File: src/rtl/noise_voice_if.sv
// Sample delivery bus between the noise voice and the voice mixer.
//   out_valid   voice -> mixer  sample available
//   out_ready   mixer -> voice  mixer accepts the sample this cycle
//   sample_out  voice -> mixer  8-bit unsigned offset-binary sample (0x80 = silence)
//   overrun     voice -> mixer  1-cycle pulse whenever a sample or tick is lost
interface noise_voice_if;
  logic       out_valid;
  logic       out_ready;
  logic [7:0] sample_out;
  logic       overrun;

  modport master (
    output out_valid,
    output sample_out,
    output overrun,
    input  out_ready
  );

  modport slave (
    input  out_valid,
    input  sample_out,
    input  overrun,
    output out_ready
  );
endinterface

File: src/rtl/noise_voice.sv
// Noise oscillator voice stage.
//
// A phase accumulator advances by freq on every audio sample tick. Each 0->1 transition of
// accumulator bit TAP pulses rnd_step to the upstream LFSR and latches its current word into a
// sample-and-hold register. The held word is optionally smoothed by a one-pole low-pass
// (coefficient 2^-SMOOTH_SHIFT) and one sample per tick is handed to the mixer over a
// valid/ready handshake.
//
// Ports:
//   clk          system clock
//   rst_n        synchronous active-low reset
//   sample_tick  1-cycle audio-rate strobe, ticks at least 4 clk apart
//   gate         1 = voice running, 0 = accumulator frozen and output gliding to 0x80
//   freq         phase increment added on each gated tick
//   rnd_in       LFSR output word
//   rnd_step     1-cycle advance enable to the LFSR
//   mix          sample bus to the mixer (out_valid/out_ready/sample_out/overrun)
//
// Pipeline for a tick accepted at cycle N:
//   N   StIdle: accumulate, detect rising TAP edge
//   N+1 StStep: pulse rnd_step and latch rnd_in if a step was detected
//   N+2 StFilt: update the low-pass
//   N+3 StOut : load the output register, raise out_valid
module noise_voice #(
  parameter int unsigned ACC_W        = 24,
  parameter int unsigned TAP          = 19,  // legal range 16..ACC_W-1
  parameter int unsigned SMOOTH_SHIFT = 0    // 0 bypasses the low-pass
) (
  input  logic          clk,
  input  logic          rst_n,
  input  logic          sample_tick,
  input  logic          gate,
  input  logic [15:0]   freq,
  input  logic [7:0]    rnd_in,
  output logic          rnd_step,
  noise_voice_if.master mix
);

  localparam int unsigned K  = SMOOTH_SHIFT;
  localparam int unsigned FW = 8 + K;

  // Filter state is kept with K fractional bits; silence is 0x80 in the integer part.
  localparam logic [FW-1:0] FiltRst = FW'(128) << K;

  typedef enum logic [1:0] {
    StIdle,
    StStep,
    StFilt,
    StOut
  } state_e;

  state_e          state_q, state_d;
  logic [ACC_W-1:0] acc_q, acc_d;
  logic [ACC_W-1:0] acc_sum;
  logic             step_q, step_d;
  logic [7:0]       held_q, held_d;
  logic [FW-1:0]    filt_q, filt_d;
  logic [FW-1:0]    filt_next;
  logic             out_valid_q, out_valid_d;
  logic [7:0]       sample_q, sample_d;
  logic             overrun_q, overrun_d;

  // Low-pass datapath
  logic [7:0]        target;
  logic [FW-1:0]     target_ext;
  logic signed [FW:0] diff;
  logic signed [FW:0] delta;

  assign acc_sum = acc_q + ACC_W'(freq);

  always_comb begin
    target     = gate ? held_q : 8'h80;
    target_ext = FW'(target) << K;
    // One extra bit so the difference keeps its sign before the arithmetic shift.
    diff       = $signed({1'b0, target_ext}) - $signed({1'b0, filt_q});
    delta      = diff >>> K;
    filt_next  = filt_q + delta[FW-1:0];
  end

  always_comb begin
    state_d     = state_q;
    acc_d       = acc_q;
    step_d      = step_q;
    held_d      = held_q;
    filt_d      = filt_q;
    out_valid_d = out_valid_q;
    sample_d    = sample_q;
    overrun_d   = 1'b0;
    rnd_step    = 1'b0;

    if (out_valid_q && mix.out_ready) begin
      out_valid_d = 1'b0;
    end

    unique case (state_q)
      StIdle: begin
        if (sample_tick) begin
          // A muted voice keeps its phase, so it can never produce a step.
          if (gate) begin
            acc_d = acc_sum;
          end
          step_d  = gate & ~acc_q[TAP] & acc_sum[TAP];
          state_d = StStep;
        end
      end
      StStep: begin
        rnd_step = step_q;
        // The word is taken before the LFSR advances on this same edge.
        if (step_q) begin
          held_d = rnd_in;
        end
        state_d = StFilt;
      end
      StFilt: begin
        filt_d  = filt_next;
        state_d = StOut;
      end
      StOut: begin
        sample_d    = filt_q[K+7:K];
        out_valid_d = 1'b1;
        // An unaccepted sample is replaced; a simultaneous accept means nothing is lost.
        if (out_valid_q && !mix.out_ready) begin
          overrun_d = 1'b1;
        end
        state_d = StIdle;
      end
      default: begin
        state_d = StIdle;
      end
    endcase

    // Ticks landing mid-pipeline are dropped and flagged.
    if (sample_tick && (state_q != StIdle)) begin
      overrun_d = 1'b1;
    end
  end

  always_ff @(posedge clk) begin
    if (!rst_n) begin
      state_q     <= StIdle;
      acc_q       <= '0;
      step_q      <= 1'b0;
      held_q      <= 8'h80;
      filt_q      <= FiltRst;
      out_valid_q <= 1'b0;
      sample_q    <= 8'h80;
      overrun_q   <= 1'b0;
    end else begin
      state_q     <= state_d;
      acc_q       <= acc_d;
      step_q      <= step_d;
      held_q      <= held_d;
      filt_q      <= filt_d;
      out_valid_q <= out_valid_d;
      sample_q    <= sample_d;
      overrun_q   <= overrun_d;
    end
  end

  assign mix.out_valid  = out_valid_q;
  assign mix.sample_out = sample_q;
  assign mix.overrun    = overrun_q;

endmodule
File: src/flat_wrapper.sv
// flat-port wrapper written by rule: the top's interface ports become plain ports
module noise_voice_flat 
#(
  parameter int unsigned ACC_W        = 24,
  parameter int unsigned TAP          = 19,                            
  parameter int unsigned SMOOTH_SHIFT = 0                              
)
  (clk, rst_n, sample_tick, gate, freq, rnd_in, rnd_step, mix_out_valid, mix_sample_out, mix_overrun, mix_out_ready);
  noise_voice_if mix_i ();
  input  logic clk;
  input  logic rst_n;
  input  logic sample_tick;
  input  logic gate;
  input  logic [15:0] freq;
  input  logic [7:0] rnd_in;
  output logic rnd_step;
  output wire logic [$bits(mix_i.out_valid)-1:0] mix_out_valid;
  output wire logic [$bits(mix_i.sample_out)-1:0] mix_sample_out;
  output wire logic [$bits(mix_i.overrun)-1:0] mix_overrun;
  input wire logic [$bits(mix_i.out_ready)-1:0] mix_out_ready;
  assign mix_out_valid = mix_i.out_valid;
  assign mix_sample_out = mix_i.sample_out;
  assign mix_overrun = mix_i.overrun;
  assign mix_i.out_ready = mix_out_ready;
  noise_voice #(.ACC_W(ACC_W), .TAP(TAP), .SMOOTH_SHIFT(SMOOTH_SHIFT)) u_core (.clk(clk), .rst_n(rst_n), .sample_tick(sample_tick), .gate(gate), .freq(freq), .rnd_in(rnd_in), .rnd_step(rnd_step), .mix(mix_i));
endmodule
File: config.mk
export PLATFORM = asap7
export DESIGN_NAME = noise_voice_flat
export DESIGN_NICKNAME = d
export VERILOG_FILES = /design/src/rtl/noise_voice_if.sv /design/src/rtl/noise_voice.sv /design/src/flat_wrapper.sv
export SDC_FILE = /design/constraint.sdc
export NUM_CORES = 1
export LEC_CHECK = 0
export BUFFER_PORTS_ARGS = -buffer_cell BUFx2_ASAP7_75t_R
export CAP_MARGIN = 10
export CORE_UTILIZATION = 25
export CORNER = BC
export CTS_BUF_LIST = BUFx4_ASAP7_75t_R BUFx8_ASAP7_75t_R BUFx16f_ASAP7_75t_R
export DETAILED_ROUTE_END_ITERATION = 10
export SYNTH_ARGS = -nofsm -noshare
export SYNTH_HDL_FRONTEND = slang
export SYNTH_SLANG_ARGS = --single-unit
File: constraint.sdc
# times in ps, capacitances in fF
create_clock -name clk -period 253 [get_ports clk]
set_input_delay 12.65 -clock clk [delete_from_list [all_inputs] [get_ports clk]]
set_output_delay 12.65 -clock clk [all_outputs]
set_load 1 [all_outputs]
File: asap7_excerpts/config.mk
# From asap7/config.mk (excerpt)
# The design's config.mk overrides what is set with ?=.
export DONT_USE_CELLS          = *x1p*_ASAP7* *xp*_ASAP7*
export DONT_USE_CELLS          += SDF* ICG*
export IO_PLACER_H             ?= M4
export IO_PLACER_V             ?= M5
export MIN_ROUTING_LAYER       ?= M2
export MIN_CLK_ROUTING_LAYER   ?= M4
export MAX_ROUTING_LAYER       ?= M7
File: asap7_excerpts/tech.lef
# From asap7/lef/asap7_tech_1x_201209.lef (excerpt)
LAYER M1
  TYPE ROUTING ;
  DIRECTION VERTICAL ;
  PITCH 0.036 ;
  WIDTH 0.018 ;
END M1
LAYER M2
  TYPE ROUTING ;
  DIRECTION HORIZONTAL ;
  WIDTH 0.018 ;
  PITCH 0.045 0.036 ;
END M2
LAYER M3
  TYPE ROUTING ;
  DIRECTION VERTICAL ;
  PITCH 0.036 ;
  WIDTH 0.018 ;
END M3
LAYER M4
  TYPE ROUTING ;
  DIRECTION HORIZONTAL ;
  PITCH 0.048 ;
  WIDTH 0.024 ;
END M4
LAYER M5
  TYPE ROUTING ;
  DIRECTION VERTICAL ;
  PITCH 0.048 ;
  WIDTH 0.024 ;
END M5
LAYER M6
  TYPE ROUTING ;
  DIRECTION HORIZONTAL ;
  PITCH 0.064 ;
  WIDTH 0.032 ;
END M6
LAYER M7
  TYPE ROUTING ;
  DIRECTION VERTICAL ;
  PITCH 0.064 ;
  WIDTH 0.032 ;
  TYPE ROUTING ;
  DIRECTION VERTICAL ;
END M7
# From asap7/lef/asap7sc7p5t_28_R_1x_220121a.lef (excerpt)
SITE asap7sc7p5t
  CLASS CORE ;
  SIZE 0.054 BY 0.270 ;
END asap7sc7p5t
File: asap7_excerpts/setRC.tcl
# From asap7/setRC.tcl (excerpt)
# kohm/um and fF/um, for estimates until the routed wires are extracted.
set_layer_rc -layer M2 -resistance 4.62311E-02 -capacitance 1.84542E-01
set_layer_rc -layer M3 -resistance 3.63251E-02 -capacitance 1.53955E-01
set_layer_rc -layer M4 -resistance 2.03083E-02 -capacitance 1.89434E-01
set_layer_rc -layer M5 -resistance 1.93005E-02 -capacitance 1.71593E-01
set_layer_rc -layer M6 -resistance 1.18619E-02 -capacitance 1.76146E-01
set_layer_rc -layer M7 -resistance 1.25311E-02 -capacitance 1.47030E-01
set_wire_rc -signal -resistance 3.23151E-02 -capacitance 1.73323E-01
set_wire_rc -clock -resistance 5.13971E-02 -capacitance 1.44549E-01
File: asap7_excerpts/cells.lib
/* Excerpt of the cell library that the flow read, with its values unchanged. Cells: for some kinds
   of gate, the type with the most instances after synthesis of the first run. It also covers part
   of the worst setup path after layout of the first run. Some of that path's arcs have their delay
   table, with only the index points near the path's slews and loads. Where several tables fit an
   arc's edges, the slowest sets its delay; tables that set no delay on this path are left out.
   Units and nominal conditions, the same in each file, are given once. Everything else is left out.
   */
/* asap7/lib/NLDM/asap7sc7p5t_AO_RVT_FF_nldm_211120.lib.gz */
library (asap7sc7p5t_AO_RVT_FF_nldm_211120) {
  delay_model : table_lookup;
  capacitive_load_unit (1,ff);
  leakage_power_unit : "1pW";
  time_unit : "1ps";
  voltage_unit : "1V";
  nom_temperature : 0;
  nom_voltage : 0.77;
  operating_conditions (PVT_0P77V_0C) {
    process : 1;
    temperature : 0;
    voltage : 0.77;
  }
  lu_table_template (delay_template_7x7_x1) {
    variable_1 : input_net_transition;
    variable_2 : total_output_net_capacitance;
  }
  cell (AOI22x1_ASAP7_75t_R) {
    area : 0.1458;
    pin (Y) {
      direction : output;
      function : "(!A1 * !B1) + (!A1 * !B2) + (!A2 * !B1) + (!A2 * !B2)";
      max_capacitance : 46.08;
      timing () {
        related_pin : "B1";
        timing_sense : negative_unate;
        timing_type : combinational;
        when : "(!A1 * A2 * B2)";
        cell_rise (delay_template_7x7_x1) {
          index_1 ("5, 10, 20");
          index_2 ("1.44, 2.88, 5.76");
          values ( \
            "11.2018, 14.8912, 22.2133", \
            "12.4419, 16.1565, 23.4843", \
            "14.7445, 18.5666, 25.919" \
          );
        }
      }
    }
    pin (A1) {
      direction : input;
      capacitance : 1.19891;
    }
    pin (A2) {
      direction : input;
      capacitance : 1.33496;
    }
    pin (B1) {
      direction : input;
      capacitance : 1.10319;
    }
    pin (B2) {
      direction : input;
      capacitance : 1.24856;
    }
  }
}
/* asap7/lib/NLDM/asap7sc7p5t_INVBUF_RVT_FF_nldm_220122.lib.gz */
library (asap7sc7p5t_INVBUF_RVT_FF_nldm_211120) {
  lu_table_template (delay_template_7x7_x1) {
    variable_1 : input_net_transition;
    variable_2 : total_output_net_capacitance;
  }
  cell (INVx1_ASAP7_75t_R) {
    area : 0.04374;
    leakage_power () {
      value : 32.6162;
    }
    pin (Y) {
      direction : output;
      function : "!A";
      max_capacitance : 46.08;
      timing () {
        related_pin : "A";
        timing_sense : negative_unate;
        timing_type : combinational;
        cell_fall (delay_template_7x7_x1) {
          index_1 ("5, 10, 20, 40, 80");
          index_2 ("0.72, 1.44");
          values ( \
            "4.69356, 6.37879", \
            "5.91043, 7.93671", \
            "7.4414, 10.1602", \
            "9.35102, 13.0167", \
            "11.6061, 16.525" \
          );
        }
      }
    }
    pin (A) {
      direction : input;
      capacitance : 0.683716;
    }
  }
}
/* asap7/lib/NLDM/asap7sc7p5t_SIMPLE_RVT_FF_nldm_211120.lib.gz */
library (asap7sc7p5t_SIMPLE_RVT_FF_nldm_250407) {
  lu_table_template (delay_template_7x7) {
    variable_1 : input_net_transition;
    variable_2 : total_output_net_capacitance;
  }
  cell (AND2x2_ASAP7_75t_R) {
    area : 0.08748;
    cell_leakage_power : 91.3895;
    leakage_power () {
      value : 91.3895;
    }
    pin (Y) {
      direction : output;
      function : "(A * B)";
      max_capacitance : 92.16;
      timing () {
        related_pin : "B";
        timing_sense : positive_unate;
        timing_type : combinational;
        cell_rise (delay_template_7x7) {
          index_1 ("10, 20");
          index_2 ("1.44, 2.88");
          values ( \
            "16.0074, 18.5079", \
            "18.674, 21.1732" \
          );
        }
      }
    }
    pin (A) {
      direction : input;
      capacitance : 0.565527;
    }
    pin (B) {
      direction : input;
      capacitance : 0.577011;
    }
  }
  cell (FAx1_ASAP7_75t_R) {
    area : 0.20412;
    pin (CON) {
      direction : output;
      function : "(!A * !B) + (!A * !CI) + (!B * !CI)";
      max_capacitance : 46.08;
      timing () {
        related_pin : "A";
        timing_sense : negative_unate;
        timing_type : combinational;
        when : "(B * !CI)";
        cell_rise (delay_template_7x7) {
          index_1 ("5, 10");
          index_2 ("0.72, 1.44, 2.88");
          values ( \
            "14.0461, 17.826, 25.3027", \
            "15.4004, 19.193, 26.6919" \
          );
        }
      }
    }
    pin (SN) {
      direction : output;
      function : "(A * B * !CI) + (A * !B * CI) + (!A * B * CI) + (!A * !B * !CI)";
      max_capacitance : 46.08;
    }
    pin (A) {
      direction : input;
      capacitance : 2.04328;
    }
    pin (B) {
      direction : input;
      capacitance : 2.24198;
    }
    pin (CI) {
      direction : input;
      capacitance : 1.65129;
    }
  }
  cell (NAND2x1_ASAP7_75t_R) {
    area : 0.08748;
    cell_leakage_power : 73.0228;
    leakage_power () {
      value : 73.0228;
    }
    pin (Y) {
      direction : output;
      function : "(!A) + (!B)";
      max_capacitance : 46.08;
    }
    pin (A) {
      direction : input;
      capacitance : 1.07898;
    }
    pin (B) {
      direction : input;
      capacitance : 1.08055;
    }
  }
}
/* asap7/lib/NLDM/asap7sc7p5t_SEQ_RVT_FF_nldm_220123.lib */
library (asap7sc7p5t_SEQ_RVT_FF_nldm_220123) {
  lu_table_template (delay_template_7x7) {
    variable_1 : input_net_transition;
    variable_2 : total_output_net_capacitance;
  }
  cell (DFFHQNx1_ASAP7_75t_R) {
    area : 0.2916;
    leakage_power () {
      value : 150.698;
    }
    pin (QN) {
      direction : output;
      function : "IQN";
      max_capacitance : 46.08;
      timing () {
        related_pin : "CLK";
        timing_sense : non_unate;
        timing_type : rising_edge;
        cell_rise (delay_template_7x7) {
          index_1 ("20, 40, 80");
          index_2 ("1.44, 2.88");
          values ( \
            "41.225, 46.6707", \
            "44.9369, 50.3807", \
            "49.7606, 55.2055" \
          );
        }
      }
    }
    pin (CLK) {
      direction : input;
      capacitance : 0.52201;
    }
    pin (D) {
      direction : input;
      capacitance : 0.62135;
    }
    ff (IQN,IQNN) {
      clocked_on : "CLK";
      next_state : "!D";
    }
  }
}
; Word level (Yosys, flattened, before mapping)
; Index checks and enable logic that the tools add are counted.
[classes]
bitwise_logic = 3
eq_ne = 4
n_reduce_logical = 10
muxes = 9
addsub = 3
[op_table]
columns = op, count
row1 = $add A24 B16 Y24, 1
row2 = $add A8 B8 Y8, 1
row3 = $mux W8, 1
row4 = $pmux W2 S4, 1
row5 = $sub A8 B8 Y8, 1
row6 = $mux W1, 6
row7 = $eq A2 B2 Y1 const B, 2
row8 = $reduce_and A2 Y1, 2
row9 = $reduce_bool A2 Y1, 2
row10 = $logic_and A1 B1 Y1, 3
row11 = $reduce_and A3 Y1, 1
row12 = $and A1 B1 Y1, 2
row13 = $eq A2 B1 Y1 const B, 1
row14 = $logic_not A2 Y1, 1
row15 = $mux W2, 1
row16 = $ne A2 B2 Y1 const B, 1
row17 = $logic_not A1 Y1, 1
row18 = $not A1 Y1, 1
[word_totals]
elab_cells = 37
output_inout_bits = 11
in_bits = 29
regBits = 53

; Longest topological paths before layout
; Gate-level depths: netlist of the first run.
[depth]
depth_word = 5
depth_mapped = 11

; Worst setup path before layout of the first run
; Ideal clock, no wire load.
[synth_timing]
path_type = register to register
from = register u_core.acc_q[0]
to = register u_core.acc_q[14]
arrival_time_ps = 241.4
path_buffers = 0
setup_slack_ps = -3.3
setup_time_ps = 14.9
period_less_slack_ps = 256.3
path_stages_with_launch = 12
cell_sequence = DFFHQNx1 > INVx1 > AND2x2 > FAx1 > INVx1 > MAJx2 > MAJx2 > AO21x2 > OR5x1 > OA211x2 > XNOR2x1 > AND2x4
[synth_between]
elab_chain_len = 1
[synth_lines]
columns = item, line
row1 = start: declaration, noise_voice.sv:53  ; logic [ACC_W-1:0] acc_q, acc_d;
row2 = start signal: assignment, noise_voice.sv:141  ; acc_q <= '0;
row3 = start signal: assignment, noise_voice.sv:150  ; acc_q <= acc_d;
row4 = $add A24 B16 Y24, noise_voice.sv:69  ; assign acc_sum = acc_q + ACC_W'(freq);
; No other way between the ends.
; A chain may end at the register's enable or synchronous reset.

; Worst setup path in the final report of the first run
[layout_timing]
from = register u_core.acc_q[0]
to = register u_core.acc_q[16]
; Same word-level chain as after synthesis.

; Cells and area after synthesis of the first run, for the excerpt's cell types
[synth_cells_by_type]
columns = cell, count, total_area_um2
row1 = DFFHQNx1, 49, 14.288
row2 = INVx1, 49, 2.143
row3 = NAND2x1, 27, 2.362
row4 = AND2x2, 25, 2.187
row5 = FAx1, 1, 0.204
row6 = AOI22x1, 1, 0.146
row7 = types not in the excerpt (35), 219, 24.422
row8 = total, 371, 45.752

; Worst setup path after layout of the first run, arc by arc
; With extracted wires. A load is pins plus wire; the timer also models wire resistance, so a delay can differ from the table's value at that load.
[layout_path_start]
path_type = register to register
launch_clock_arrival_ps = 46.3
[layout_path_arcs]
columns = cell, pins, edge_in_out, input_wire_delay_ps, in_slew_ps, load_cap_fF, arc_delay_ps, t_out_ps
row1 = DFFHQNx1, CLK to QN, rise to rise, 0.0, 24.1, 1.52, 42.3, 88.6
row2 = INVx1, A to Y, rise to fall, 0.1, 17.8, 1.38, 9.4, 98.1
row3 = AND2x2, B to Y, fall to fall, 0.1, 11.3, 2.17, 17.1, 115.2
row4 = FAx1, A to CON, fall to rise, 0.2, 9.2, 1.56, 19.6, 134.9
row5 = INVx1, A to Y, rise to fall, 0.1, 33.3, 0.75, 8.8, 143.9
row6 = MAJx2, A to Y, fall to fall, 0.1, 10.8, 1.18, 20.0, 163.9
row7 = MAJx2, C to Y, fall to fall, 0.1, 8.1, 1.51, 20.4, 184.4
row8 = AO21x2, A2 to Y, fall to fall, 0.1, 9.0, 2.39, 19.3, 203.9
row9 = AO221x2, B1 to Y, fall to fall, 0.3, 10.7, 3.88, 29.5, 233.6
row10 = AOI22x1, B1 to Y, fall to rise, 0.4, 17.1, 3.37, 19.0, 253.0
row11 = XOR2x1, B to Y, rise to rise, 0.3, 30.1, 0.76, 18.3, 271.6
row12 = AND2x2, B to Y, rise to rise, 0.1, 15.0, 0.72, 16.1, 287.7
[layout_path_end]
arrival_time_ps = 287.8
required_ps = 291.8
setup_slack_ps = 4.0

==> metrics.yaml, run 1 <==
clock_tree:
  worstSkewPairLatency_ps: 47
  ctsLongestPathBuffers: 2
  clock_sink_count: 49
  clock_tree.root_cell: "BUFx4"
  cts-htree-levels: 2
  clkSlewWorstSetupHoldPaths_ps: 24
  cts.repair.resized: 0
  tritoncts: "done"
  numCtsBuffers: 5
power:
  power_frac_comb_pct: 23.5
  p_leak_uw: 0.0366
  power_per_cell_area_nw_per_um2: 13500
  power.share.switching_pct: 28.9
  peakVddDrop_mv: 3.33
  total_power_uw: 725
  clkPwrFrac_pct: 33.1
  power.share.sequential_pct: 43.4
  power_switching_uw: 209
  design_internal_power_uw: 515
timing:
  grt_setup_unrepaired: "true"
  finalSetupTns_ps: 0
  max_clock_freq_mhz: 4020
  worst_pin_slew_ps: 94.6
  setup_viol: 0
  fin_crit_sh_pct: 98.4
  final-hold-violation-count: 0
  holdWs_ps: 3.24
  layout_min_cycle_time_ps: 249
  timing.final.max_slew_violations: 0
  max_slew_margin_pct: 70.4
  fin_worst_skew_ps: 4.00
routing:
  routed-via-count: 3195
  antenna_left: 0
  detail_route.wirelength_um: 851
  drc: 0
  drt-pass1-iter-count: 3
  drt-initial-drc-count: 57
  drt-wirelength-per-cell_um: 1.62
  vias_per_cell: 6.09
synth:
  synth.yosys.seq_area_share_pct: 31.2
  postSynthAreaPerCell_um2: 0.123
  synth_top_cell_area_share_pct: 31.2
  syn_inst: 371
  yosys_register_bits: 49
  mappedNetlistNets: 401
  post_synth_instance_area_um2: 45.8
  number_of_distinct_standard_cells_referenced_by_the_synthesized_netlist: 41
  synth.largest_area_cell: "DFFHQNx1"
  yosys_warnings: 1
  synth.top_cells.by_area: "DFFHQNx1, XNOR2x2, OA211x2, NAND2x1, AND2x2"
global_routing:
  grt_start_max_net_pins: 31
  grt_pass1_wl_mm: 1.41
  number_of_global_route_vias_before_repair: 3068
  groute.usage.overall_pct: 4.38
  globalRoute.totalOverflow: 0
worst_setup_path:
  critical_path_arrival_ps: 288
  worstSetupPathType: "reg -> reg"
  regToRegSetupSlack_ps: 4
  endpoint_kind_of_the_worst_setup_timing_path: "flip-flop"
  crit_required_ps: 292
  cp_max_fo: 3
  critical_path.startpoint_type: "flip-flop"
layout:
  drive_gt1_share_pct: 43.1
  finish.instance_area_um2: 53.8
  antennaDiodeCount: 0
  finish.net_count: 456
  layout-area-overhead-vs-synth_pct: 17.6
  post_layout_nonfiller_instances: 525
placed_design:
  post_place_cells: 504
  gp_congestion: 0.518
  dp_hpwl_um: 655
  placedInstanceArea_um2: 51.3
  buffer_ports.inserted: 39
die:
  num_rows: 49
  start_util_pct: 25.6
  die_w_um: 15.5
  fp.dieH_um: 15.5
  floorplan.io_pins: 40
  floorplan.die_area_um2: 241
  floorplan.core_area_um2: 179
flow_run:
  max_cap_violation_count: 0
min_path:
  holdCritPathClass: "in -> reg"
run_status:
  run_status: "completed"
[synthesized netlist by cell type, drive strengths merged]
| master | n |
|---|---|
| AND2 | 27 |
| AND3 | 25 |
| AND4 | 3 |
| AND5 | 1 |
| AO21 | 17 |
| AO22 | 3 |
| AO221 | 1 |
| AO32 | 3 |
| AOI21 | 5 |
| AOI211 | 5 |
| AOI22 | 1 |
| BUF | 16 |
| DFFHQN | 49 |
| FA | 1 |
| INV | 50 |
| MAJ | 7 |
| NAND2 | 27 |
| NAND3 | 2 |
| NOR2 | 13 |
| NOR3 | 1 |
| OA21 | 17 |
| OA211 | 21 |
| OA221 | 1 |
| OA222 | 1 |
| OA31 | 1 |
| OAI21 | 13 |
| OAI22 | 2 |
| OR2 | 12 |
| OR3 | 14 |
| OR4 | 4 |
| OR5 | 1 |
| XNOR2 | 24 |
| XOR2 | 3 |
[power groups by stage]
stage	sequential [µW]	combinational, µW	clock [µW]
after global placement	327	165	0
after CTS	315	169	243
final	315	170	240
after detailed placement	327	166	0
after floorplan	326	135	0
after global routing	316	178	251
[placed cells by master (no fill, tap or decap), types with 2 or more instances in the layout]
| cell | instances |
|---|---|
| AND3x1 | 24 |
| AO32x1 | 3 |
| DFFHQNx1 | 49 |
| AND2x2 | 25 |
| INVx1 | 49 |
| AO21x1 | 16 |
| BUFx2 | 51 |
| NAND2x1 | 27 |
| AO22x1 | 3 |
| AOI21x1 | 5 |
| BUFx3 | 13 |
| AND4x1 | 3 |
| MAJx2 | 7 |
| OR4x1 | 4 |
| XNOR2x1 | 5 |
| OR2x2 | 11 |
| BUFx4 | 5 |
| AND2x4 | 2 |
| BUFx16f | 2 |
| OAI21x1 | 13 |
| NAND3x1 | 2 |
| AOI211x1 | 5 |
| OA21x2 | 17 |
| OR3x1 | 14 |
| XNOR2x2 | 19 |
| OA211x2 | 21 |
| XOR2x2 | 2 |
| NOR2x1 | 13 |
| OAI22x1 | 2 |
[repair_timing]
| action | 4_1_cts | 5_1_grt |
|---|---|---|
| hold buffers | 7 | 5 |
| setup buffers | 0 | 1 |
| setup endpoints to repair | 0 | 6 |
| endpoints found under the hold margin | 6 | 5 |
[sequential cells by signal, indices dropped and copies added, names as in the netlist]
name	cells
u_core.mix.out_valid	1
u_core.held_q	8
u_core.filt_q	8
u_core.state_q	2
u_core.mix.sample_out	8
u_core.mix.overrun	1
u_core.acc_q	20
u_core.step_q	1
[worst max-delay path, cell delays in order (launching register included)]
cell and delay [ps]:
DFFHQNx1 42, INVx1 9, AND2x2 17, FAx1 20, INVx1 9, MAJx2 20
MAJx2 20, AO21x2 19, AO221x2 29, AOI22x1 19, XOR2x1 18, AND2x2 16
[per-stage QoR]
stage	worst slack (ps)	utilization (%)
6_report	3.95	30.1
5_1_grt	-3.72	30.1
4_1_cts	0.623	29.9
3_5_place_dp	-1.25	28.7
3_3_place_gp	2.17	28.7
2_1_floorplan	-3.22	-
[area by class of cell]
| class | instances | area [µm²] |
|---|---|---|
| sequential | 49 | 14.3 |
| tap | 98 | 2.86 |
| inverter | 50 | 2.20 |
| clock inverter | 1 | 0.350 |
| fill | 828 | 125 |
| timing repair buffer | 64 | 4.86 |
| clock buffer | 7 | 1.15 |
| multi-input combinational | 256 | 28.1 |
[routing by layer]
| layer | vias to the layer above | wire, µm | track usage (%) |
|---|---|---|---|
| M4 | 28 | 56 | 1.60 |
| M2 | 1700 | 354 | 9.84 |
| M7 | - | 0 | 0 |
| M1 | 1351 | - | - |
| M6 | 0 | 0 | 0 |
| M3 | 116 | 408 | 8.45 |
| M5 | 0 | 31 | 1.51 |
[final timing paths]
kind / startpoint / endpoint / cells past startpoint
hold reg to reg: u_core.step_q / u_core.step_q / 2
hold / removal: rnd_in[1] / u_core.held_q[1] / 3
setup reg to reg: u_core.acc_q[0] / u_core.acc_q[16] / 11
setup / recovery: u_core.acc_q[0] / u_core.acc_q[16] / 11
[logic make-up after synthesis]
group	synth area share, %
xor+xnor	9.66
fa+ha+maj	2.45
simple gates	26.0
buf+inv	7.43
compound gates	23.2
flops	31.2
Note: power is estimated with default switching activity, not from simulation.
==> inputs of run 2 (changes only) <==
ABC_AREA = 1   (was unset)
CORE_UTILIZATION = 54   (was 25)
PLACE_DENSITY = 0.79   (was unset)
RECOVER_POWER = 100   (was unset)
==> run 2 against run 1 <==
Wire length shrank 9.9%. Maximum frequency grew 14%. Critical path depth shrank 1. Final cell count shrank 0.57%. Via count grew 0.85%. Clock-buffer cell count shrank 2. Power shrank 0.95%. Synthesized cell count grew 6.7%. Die area shrank 47%. Utilization grew 32 points. Clock power shrank 35%. Worst hold slack lost 3.0 ps.
==> metrics.yaml, run 2 <==
min_path:
  holdCritPathClass: "in -> reg"
timing:
  layout_min_cycle_time_ps: 219  # -29.7 ps
  fin_crit_sh_pct: 86.7  # -12 points
  setup_viol: 0  # unchanged
  fin_worst_skew_ps: 3.55  # -0.449 ps
  worst_pin_slew_ps: 83.6  # -11.0 ps
  max_clock_freq_mhz: 4560  # +14%
  finalSetupTns_ps: 0  # unchanged
  holdWs_ps: 0.281  # -2.96 ps
  timing.final.max_slew_violations: 0  # unchanged
  max_slew_margin_pct: 73.9  # +3.4 points
  grt_setup_unrepaired: "false"
  final-hold-violation-count: 0  # unchanged
synth:
  ys_async_sr_fraction_pct: 0  # unchanged
  synth.yosys.seq_area_share_pct: 30.4  # -0.87 points
  synth_top_cell_area_share_pct: 30.4  # -0.87 points
  ys.flop_type: "DFFHQNx1"
  postSynthAreaPerCell_um2: 0.119  # -3.6%
  yosys_register_bits: 49  # unchanged
  yosys_warnings: 1  # unchanged
  mappedNetlistNets: 426  # +6.2%
  post_synth_instance_area_um2: 47.1  # +2.9%
  synth.top_cells.by_area: "DFFHQNx1, OA21x2, AOI21x1, NAND2x1, INVx1"
  synth.largest_area_cell: "DFFHQNx1"
  synthMostInstantiatedCell: "INVx1"
  number_of_distinct_standard_cells_referenced_by_the_synthesized_netlist: 28  # -32%
  synth_commonest_cells: "INVx1, DFFHQNx1, OA21x2"
  syn_inst: 396  # +6.7%
clock_tree:
  holdBufCountCts: 19  # +12
  worstSkewPairLatency_ps: 44  # -3 ps
  ctsLongestPathBuffers: 2  # unchanged
  clock_tree.root_cell: "BUFx4"
  cts-htree-levels: 2  # unchanged
  postCtsSetupRepairBufs: 0  # unchanged
  numCtsBuffers: 5  # unchanged
  cts.repair.resized: 0  # unchanged
  clkSlewWorstSetupHoldPaths_ps: 23  # about the same
  tritoncts: "done"
  clock_sink_count: 49  # unchanged
routing:
  routed-via-count: 3222  # +0.85%
  detailroute.wirelength.m3_um: 375  # -8.1%
  wl_m4_um: 65  # +16%
  detail_route.wirelength_um: 767  # -9.9%
  vias_per_cell: 6.17  # +1.4%
  drc: 0  # unchanged
  antenna_left: 0  # unchanged
  drt-initial-drc-count: 50  # -12%
  drt-wirelength-per-cell_um: 1.47  # -9.4%
  dr.max_layer_used: "M5"
  drt-pass1-iter-count: 3  # unchanged
  m2_length_um: 301  # -15%
layout:
  post_layout_nonfiller_instances: 522  # -0.57%
  finish.net_count: 484  # +6.1%
  layout-area-overhead-vs-synth_pct: 13.1
  largest_register_ffs: 20  # unchanged
  largest_register: "u_core.acc_q"
  layout_common_cells: "INVx1, BUFx2, DFFHQNx1"
  drive_gt1_share_pct: 37.9  # -5.2 points
  layout.cells.most_common: "INVx1"
  antennaDiodeCount: 0  # unchanged
die:
  floorplan.die_area_um2: 128  # -47%
  die_w_um: 11.3  # -27%
  floorplan.io_pins: 40  # unchanged
  floorplan.core_area_um2: 85.3  # -52%
  num_rows: 34  # -31%
  start_util_pct: 55.2  # +30 points
  fp.dieH_um: 11.3  # -27%
global_routing:
  number_of_global_route_vias_before_repair: 3167  # +3.2%
  groute.usage.overall_pct: 7.92  # +3.5 points
  grt_start_max_net_pins: 36  # +16%
  grt_pass1_wl_mm: 1.33  # -5.5%
  globalRoute.totalOverflow: 0  # unchanged
worst_setup_path:
  critical_path.startpoint_type: "flip-flop"
  timing.critical_path.buf_inv: 2  # unchanged
  crit_path_max_incr_delay_ps: 51  # +9 ps
  chain_of_cells_forming_the_critical_path: "INVx1 -> FAx1 -> INVx1 -> AND2x2 -> OAI21x1 -> OAI21x1 -> NAND2x1 -> AOI21x1 -> NOR2x1 -> NOR2x1"
  worst_path_dominant_cell_family: "flip-flops"
  critPathSlowestCell: "DFFHQNx1"
  critical_path_arrival_ps: 254  # -33 ps
  endpoint_kind_of_the_worst_setup_timing_path: "flip-flop"
  crit_required_ps: 288  # -4 ps
  cp_max_fo: 4  # +1
  worstSetupPathType: "reg -> reg"
power:
  p_leak_uw: 0.0349  # -4.5%
  peakVddDrop_mv: 4.02  # +21%
  power_per_cell_area_nw_per_um2: 13500  # about the same
placed_design:
  dp_hpwl_um: 579  # -12%
  buffer_ports.inserted: 39  # unchanged
  gp_congestion: 0.544  # +5.0%
  post_place_cells: 495  # -1.8%
flow_run:
  max_cap_violation_count: 0  # unchanged
run_status:
  run_status: "completed"
[run 2: cell types whose count changed in the layout (fill, tap and decap cells not counted), sizes merged, moves of 19 or more]
cell / delta
AOI21: +30
AND3: -19
NOR2: +20
OA21: +29
AND2: -19
INV: +29
[run 2: where the power goes]
group          switching (µW)  total [µW]  leakage [µW]  internal (µW)
clock                     102         156      0.000527           54.0
sequential               14.8         331       0.00791            316
combinational             123         231        0.0265            108
total                     240         718        0.0349            478
[run 2: worst paths after layout]
check | from | endpoint | slack, ps | depth (start not counted)
setup / recovery | u_core.acc_q[1] | u_core.acc_q[16] | 34 | 10
hold / removal | sample_tick | u_core.step_q | 0.3 | 4
hold reg to reg | u_core.acc_q[1] | u_core.acc_q[1] | 45 | 1
setup reg to reg | u_core.acc_q[1] | u_core.acc_q[16] | 34 | 10
[run 2: area by class of cell]
class | instances | area [µm²]
fill | 496 | 32.0
multi-input combinational | 260 | 28.2
sequential | 49 | 14.3
timing repair buffer | 61 | 4.46
inverter | 77 | 3.62
tap | 68 | 1.98
clock buffer | 5 | 0.510
clock inverter | 2 | 0.190
[run 2: metal layers]
layer / track usage, % / vias up
M1: - / 1345
M7: 0 / -
M2: 18.2 / 1706
M6: 0 / 0
M5: 2.37 / 0
M4: 2.18 / 31
M3: 15.8 / 140
[run 2: worst reg2reg max path, stage delays in order (launching register included)]
cell      delay, ps
DFFHQNx1         51
INVx1            25
FAx1             20
INVx1            16
AND2x2           19
OAI21x1          12
OAI21x1          19
NAND2x1          10
AOI21x1          17
NOR2x1           13
NOR2x1            9
[run 2: logic make-up after synthesis]
group	synth area share (%)
and+or+nand+nor	18.5
xor gates and xnor gates	10.3
buffers and inverters	9.63
adders and majority gates	0.434
AOI/OAI and AO/OA	30.8
DFF	30.4
[run 2: through the flow]
stage	utilization (%)	setup slack (ps)	cell area [µm²]	power (µW)
after CTS	62.5	43.6	53.3	722
final	62.4	33.7	53.2	718
after global routing	62.4	24.2	53.2	741
after floorplan	-	51.8	47.1	537
after global placement	60.0	45.5	51.2	566
after detailed placement	60.0	41.3	51.2	568
==> inputs of run 3 (changes only) <==
HOLD_SLACK_MARGIN = 8.0   (was unset)
==> run 3 against run 2 <==
Design area up 2.5%. Sequential share of layout area down 0.65 points. Critical path depth unchanged. Largest power group unchanged. Largest cell class unchanged. Critical endpoint unchanged. Highest routed layer unchanged. Sequential power about the same.
==> metrics.yaml, run 3 (synthesis gave the netlist of run 2 again) <==
run_status:
  run_status: "completed"
timing:
  timing.final.max_slew_violations: 0  # unchanged
  grt_setup_unrepaired: "false"
  layout_min_cycle_time_ps: 218  # -1.45 ps
  finalSetupTns_ps: 0  # unchanged
  max_clock_freq_mhz: 4590  # +0.67%
  final-hold-violation-count: 0  # unchanged
  fin_crit_sh_pct: 86.1  # -0.57 points
  max_slew_margin_pct: 73.6  # -0.30 points
  worst_pin_slew_ps: 84.6  # +0.951 ps
  setup_viol: 0  # unchanged
  fin_worst_skew_ps: 3.46  # -0.0886 ps
clock_tree:
  tritoncts: "done"
  clock_tree.root_cell: "BUFx4"
  cts-htree-levels: 2  # unchanged
  ctsLongestPathBuffers: 2  # unchanged
  numCtsBuffers: 5  # unchanged
  worstSkewPairLatency_ps: 45  # about the same
  clock_sink_count: 49  # unchanged
  postCtsSetupRepairBufs: 0  # unchanged
  clkSlewWorstSetupHoldPaths_ps: 21  # about the same
  cts.repair.resized: 0  # unchanged
placed_design:
  placedInstanceArea_um2: 51.2  # unchanged
  gp_congestion: 0.544  # unchanged
  buffer_ports.inserted: 39  # unchanged
  dp_hpwl_um: 579  # unchanged
power:
  design_internal_power_uw: 481  # +0.60%
  power.share.sequential_pct: 45.8  # -0.3 points
  power.share.switching_pct: 33.5  # +0.081 points
  power_per_cell_area_nw_per_um2: 13300  # -1.7%
  clkPwrFrac_pct: 21.8  # about the same
  power_switching_uw: 242  # +0.97%
  peakVddDrop_mv: 4.04  # +0.42%
  power_frac_comb_pct: 32.4  # +0.3 points
  total_power_uw: 723  # +0.72%
  p_leak_uw: 0.0359  # +2.8%
layout:
  layout_common_cells: "BUFx2, INVx1, DFFHQNx1"
  drive_gt1_share_pct: 40.3  # +2.4 points
  layout.cells.most_common: "BUFx2"
  layout.filler_cells: 480  # -3.2%
  antennaDiodeCount: 0  # unchanged
  finish.net_count: 502  # +3.7%
  largest_register: "u_core.acc_q"
  finish.instance_area_um2: 54.5  # +2.5%
  layout-area-overhead-vs-synth_pct: 15.9
  largest_register_ffs: 20  # unchanged
routing:
  detailroute.wirelength.m3_um: 386  # +2.9%
  routed-via-count: 3318  # +3.0%
  drc: 0  # unchanged
  vias_per_cell: 6.14  # -0.45%
  m2_length_um: 310  # +3.0%
  drt-wirelength-per-cell_um: 1.45  # -1.1%
  drt-initial-drc-count: 50  # unchanged
  wl_m4_um: 63  # -3.1%
  detail_route.wirelength_um: 785  # +2.3%
  antenna_left: 0  # unchanged
  drt-pass1-iter-count: 4  # +1
die:
  floorplan.io_pins: 40  # unchanged
  fp.dieH_um: 11.3  # unchanged
  num_rows: 34  # unchanged
  floorplan.core_area_um2: 85.3  # unchanged
  floorplan.die_area_um2: 128  # unchanged
  start_util_pct: 55.2  # unchanged
  die_w_um: 11.3  # unchanged
worst_setup_path:
  crit_path_max_incr_delay_ps: 51  # about the same
  endpoint_kind_of_the_worst_setup_timing_path: "flip-flop"
  cp_max_fo: 4  # unchanged
  critPathSlowestCell: "DFFHQNx1"
  chain_of_cells_forming_the_critical_path: "INVx1 -> FAx1 -> INVx1 -> AND2x2 -> OAI21x1 -> OAI21x1 -> NAND2x1 -> AOI21x1 -> NOR2x1 -> NOR2x1"
  crit_required_ps: 288  # about the same
  worst_path_dominant_cell_family: "flip-flops"
  critical_path.startpoint_type: "flip-flop"
  timing.critical_path.buf_inv: 2  # unchanged
  critical_path_arrival_ps: 253  # about the same
  worstSetupPathType: "reg -> reg"
flow_run:
  max_cap_violation_count: 0  # unchanged
global_routing:
  grt_pass1_wl_mm: 1.36  # +2.5%
  number_of_global_route_vias_before_repair: 3269  # +3.2%
  groute.usage.overall_pct: 8.11  # +0.19 points
  globalRoute.totalOverflow: 0  # unchanged
  grt_start_max_net_pins: 36  # unchanged
min_path:
  holdCritPathClass: "in -> reg"
## run 3: per-layer routing
metal	track usage [%]	part of all wire, %	vias up
M7	0	0	-
M6	0	0	0
M5	2.33	3.1	0
M4	2.18	8.0	31
M3	16.5	49	136
M2	18.3	39	1769
M1	-	-	1382
## run 3: final timing paths
kind	start	to	slack, ps	depth (start not counted)
max	u_core.acc_q[1]	u_core.acc_q[16]	35	10
min	freq[0]	u_core.acc_q[0]	9	4
max reg2reg	u_core.acc_q[1]	u_core.acc_q[16]	35	10
min reg2reg	u_core.acc_q[1]	u_core.acc_q[1]	45	1
## run 3: final cells by class
| class | instances | area (µm²) | area share (%) |
|---|---|---|---|
| multi-input cells | 260 | 28.2 | 51.7 |
| well taps | 68 | 1.98 | 3.64 |
| repair buffers | 79 | 5.77 | 10.6 |
| clock buffers | 5 | 0.510 | 0.936 |
| inverters | 77 | 3.62 | 6.63 |
| flip-flops and latches | 49 | 14.3 | 26.2 |
| clock inverters | 2 | 0.190 | 0.348 |
## run 3: metrics by stage
stage	utilization (%)	setup WS [ps]	hold WS, ps	instances
final	64.0	35.1	9.16	540
after global routing	64.0	24.2	8.20	540
after CTS	64.1	43.6	8.11	540
after detailed placement	60.0	41.3	29.8	495
after global placement	60.0	45.5	29.7	495
after floorplan	-	51.8	18.2	396
## run 3: tightest hold or removal path: stages
cell and delay, ps:
BUFx2 10, BUFx2 13, NAND2x1 8, OA211x2 22
## run 3: timing repair
action                                 4_1_cts  5_1_grt
endpoints found under the hold margin       22        0
hold buffers                                38        0
setup endpoints to repair                    0        0
## run 3: power by group through the flow
stage / Sequential, µW / Clock, µW / Combinational, µW
finish: 331 / 157 / 234
global route: 332 / 167 / 245
CTS: 331 / 159 / 236
detailed placement: 343 / 0 / 224
floorplan: 342 / 0 / 195
global placement: 343 / 0 / 223
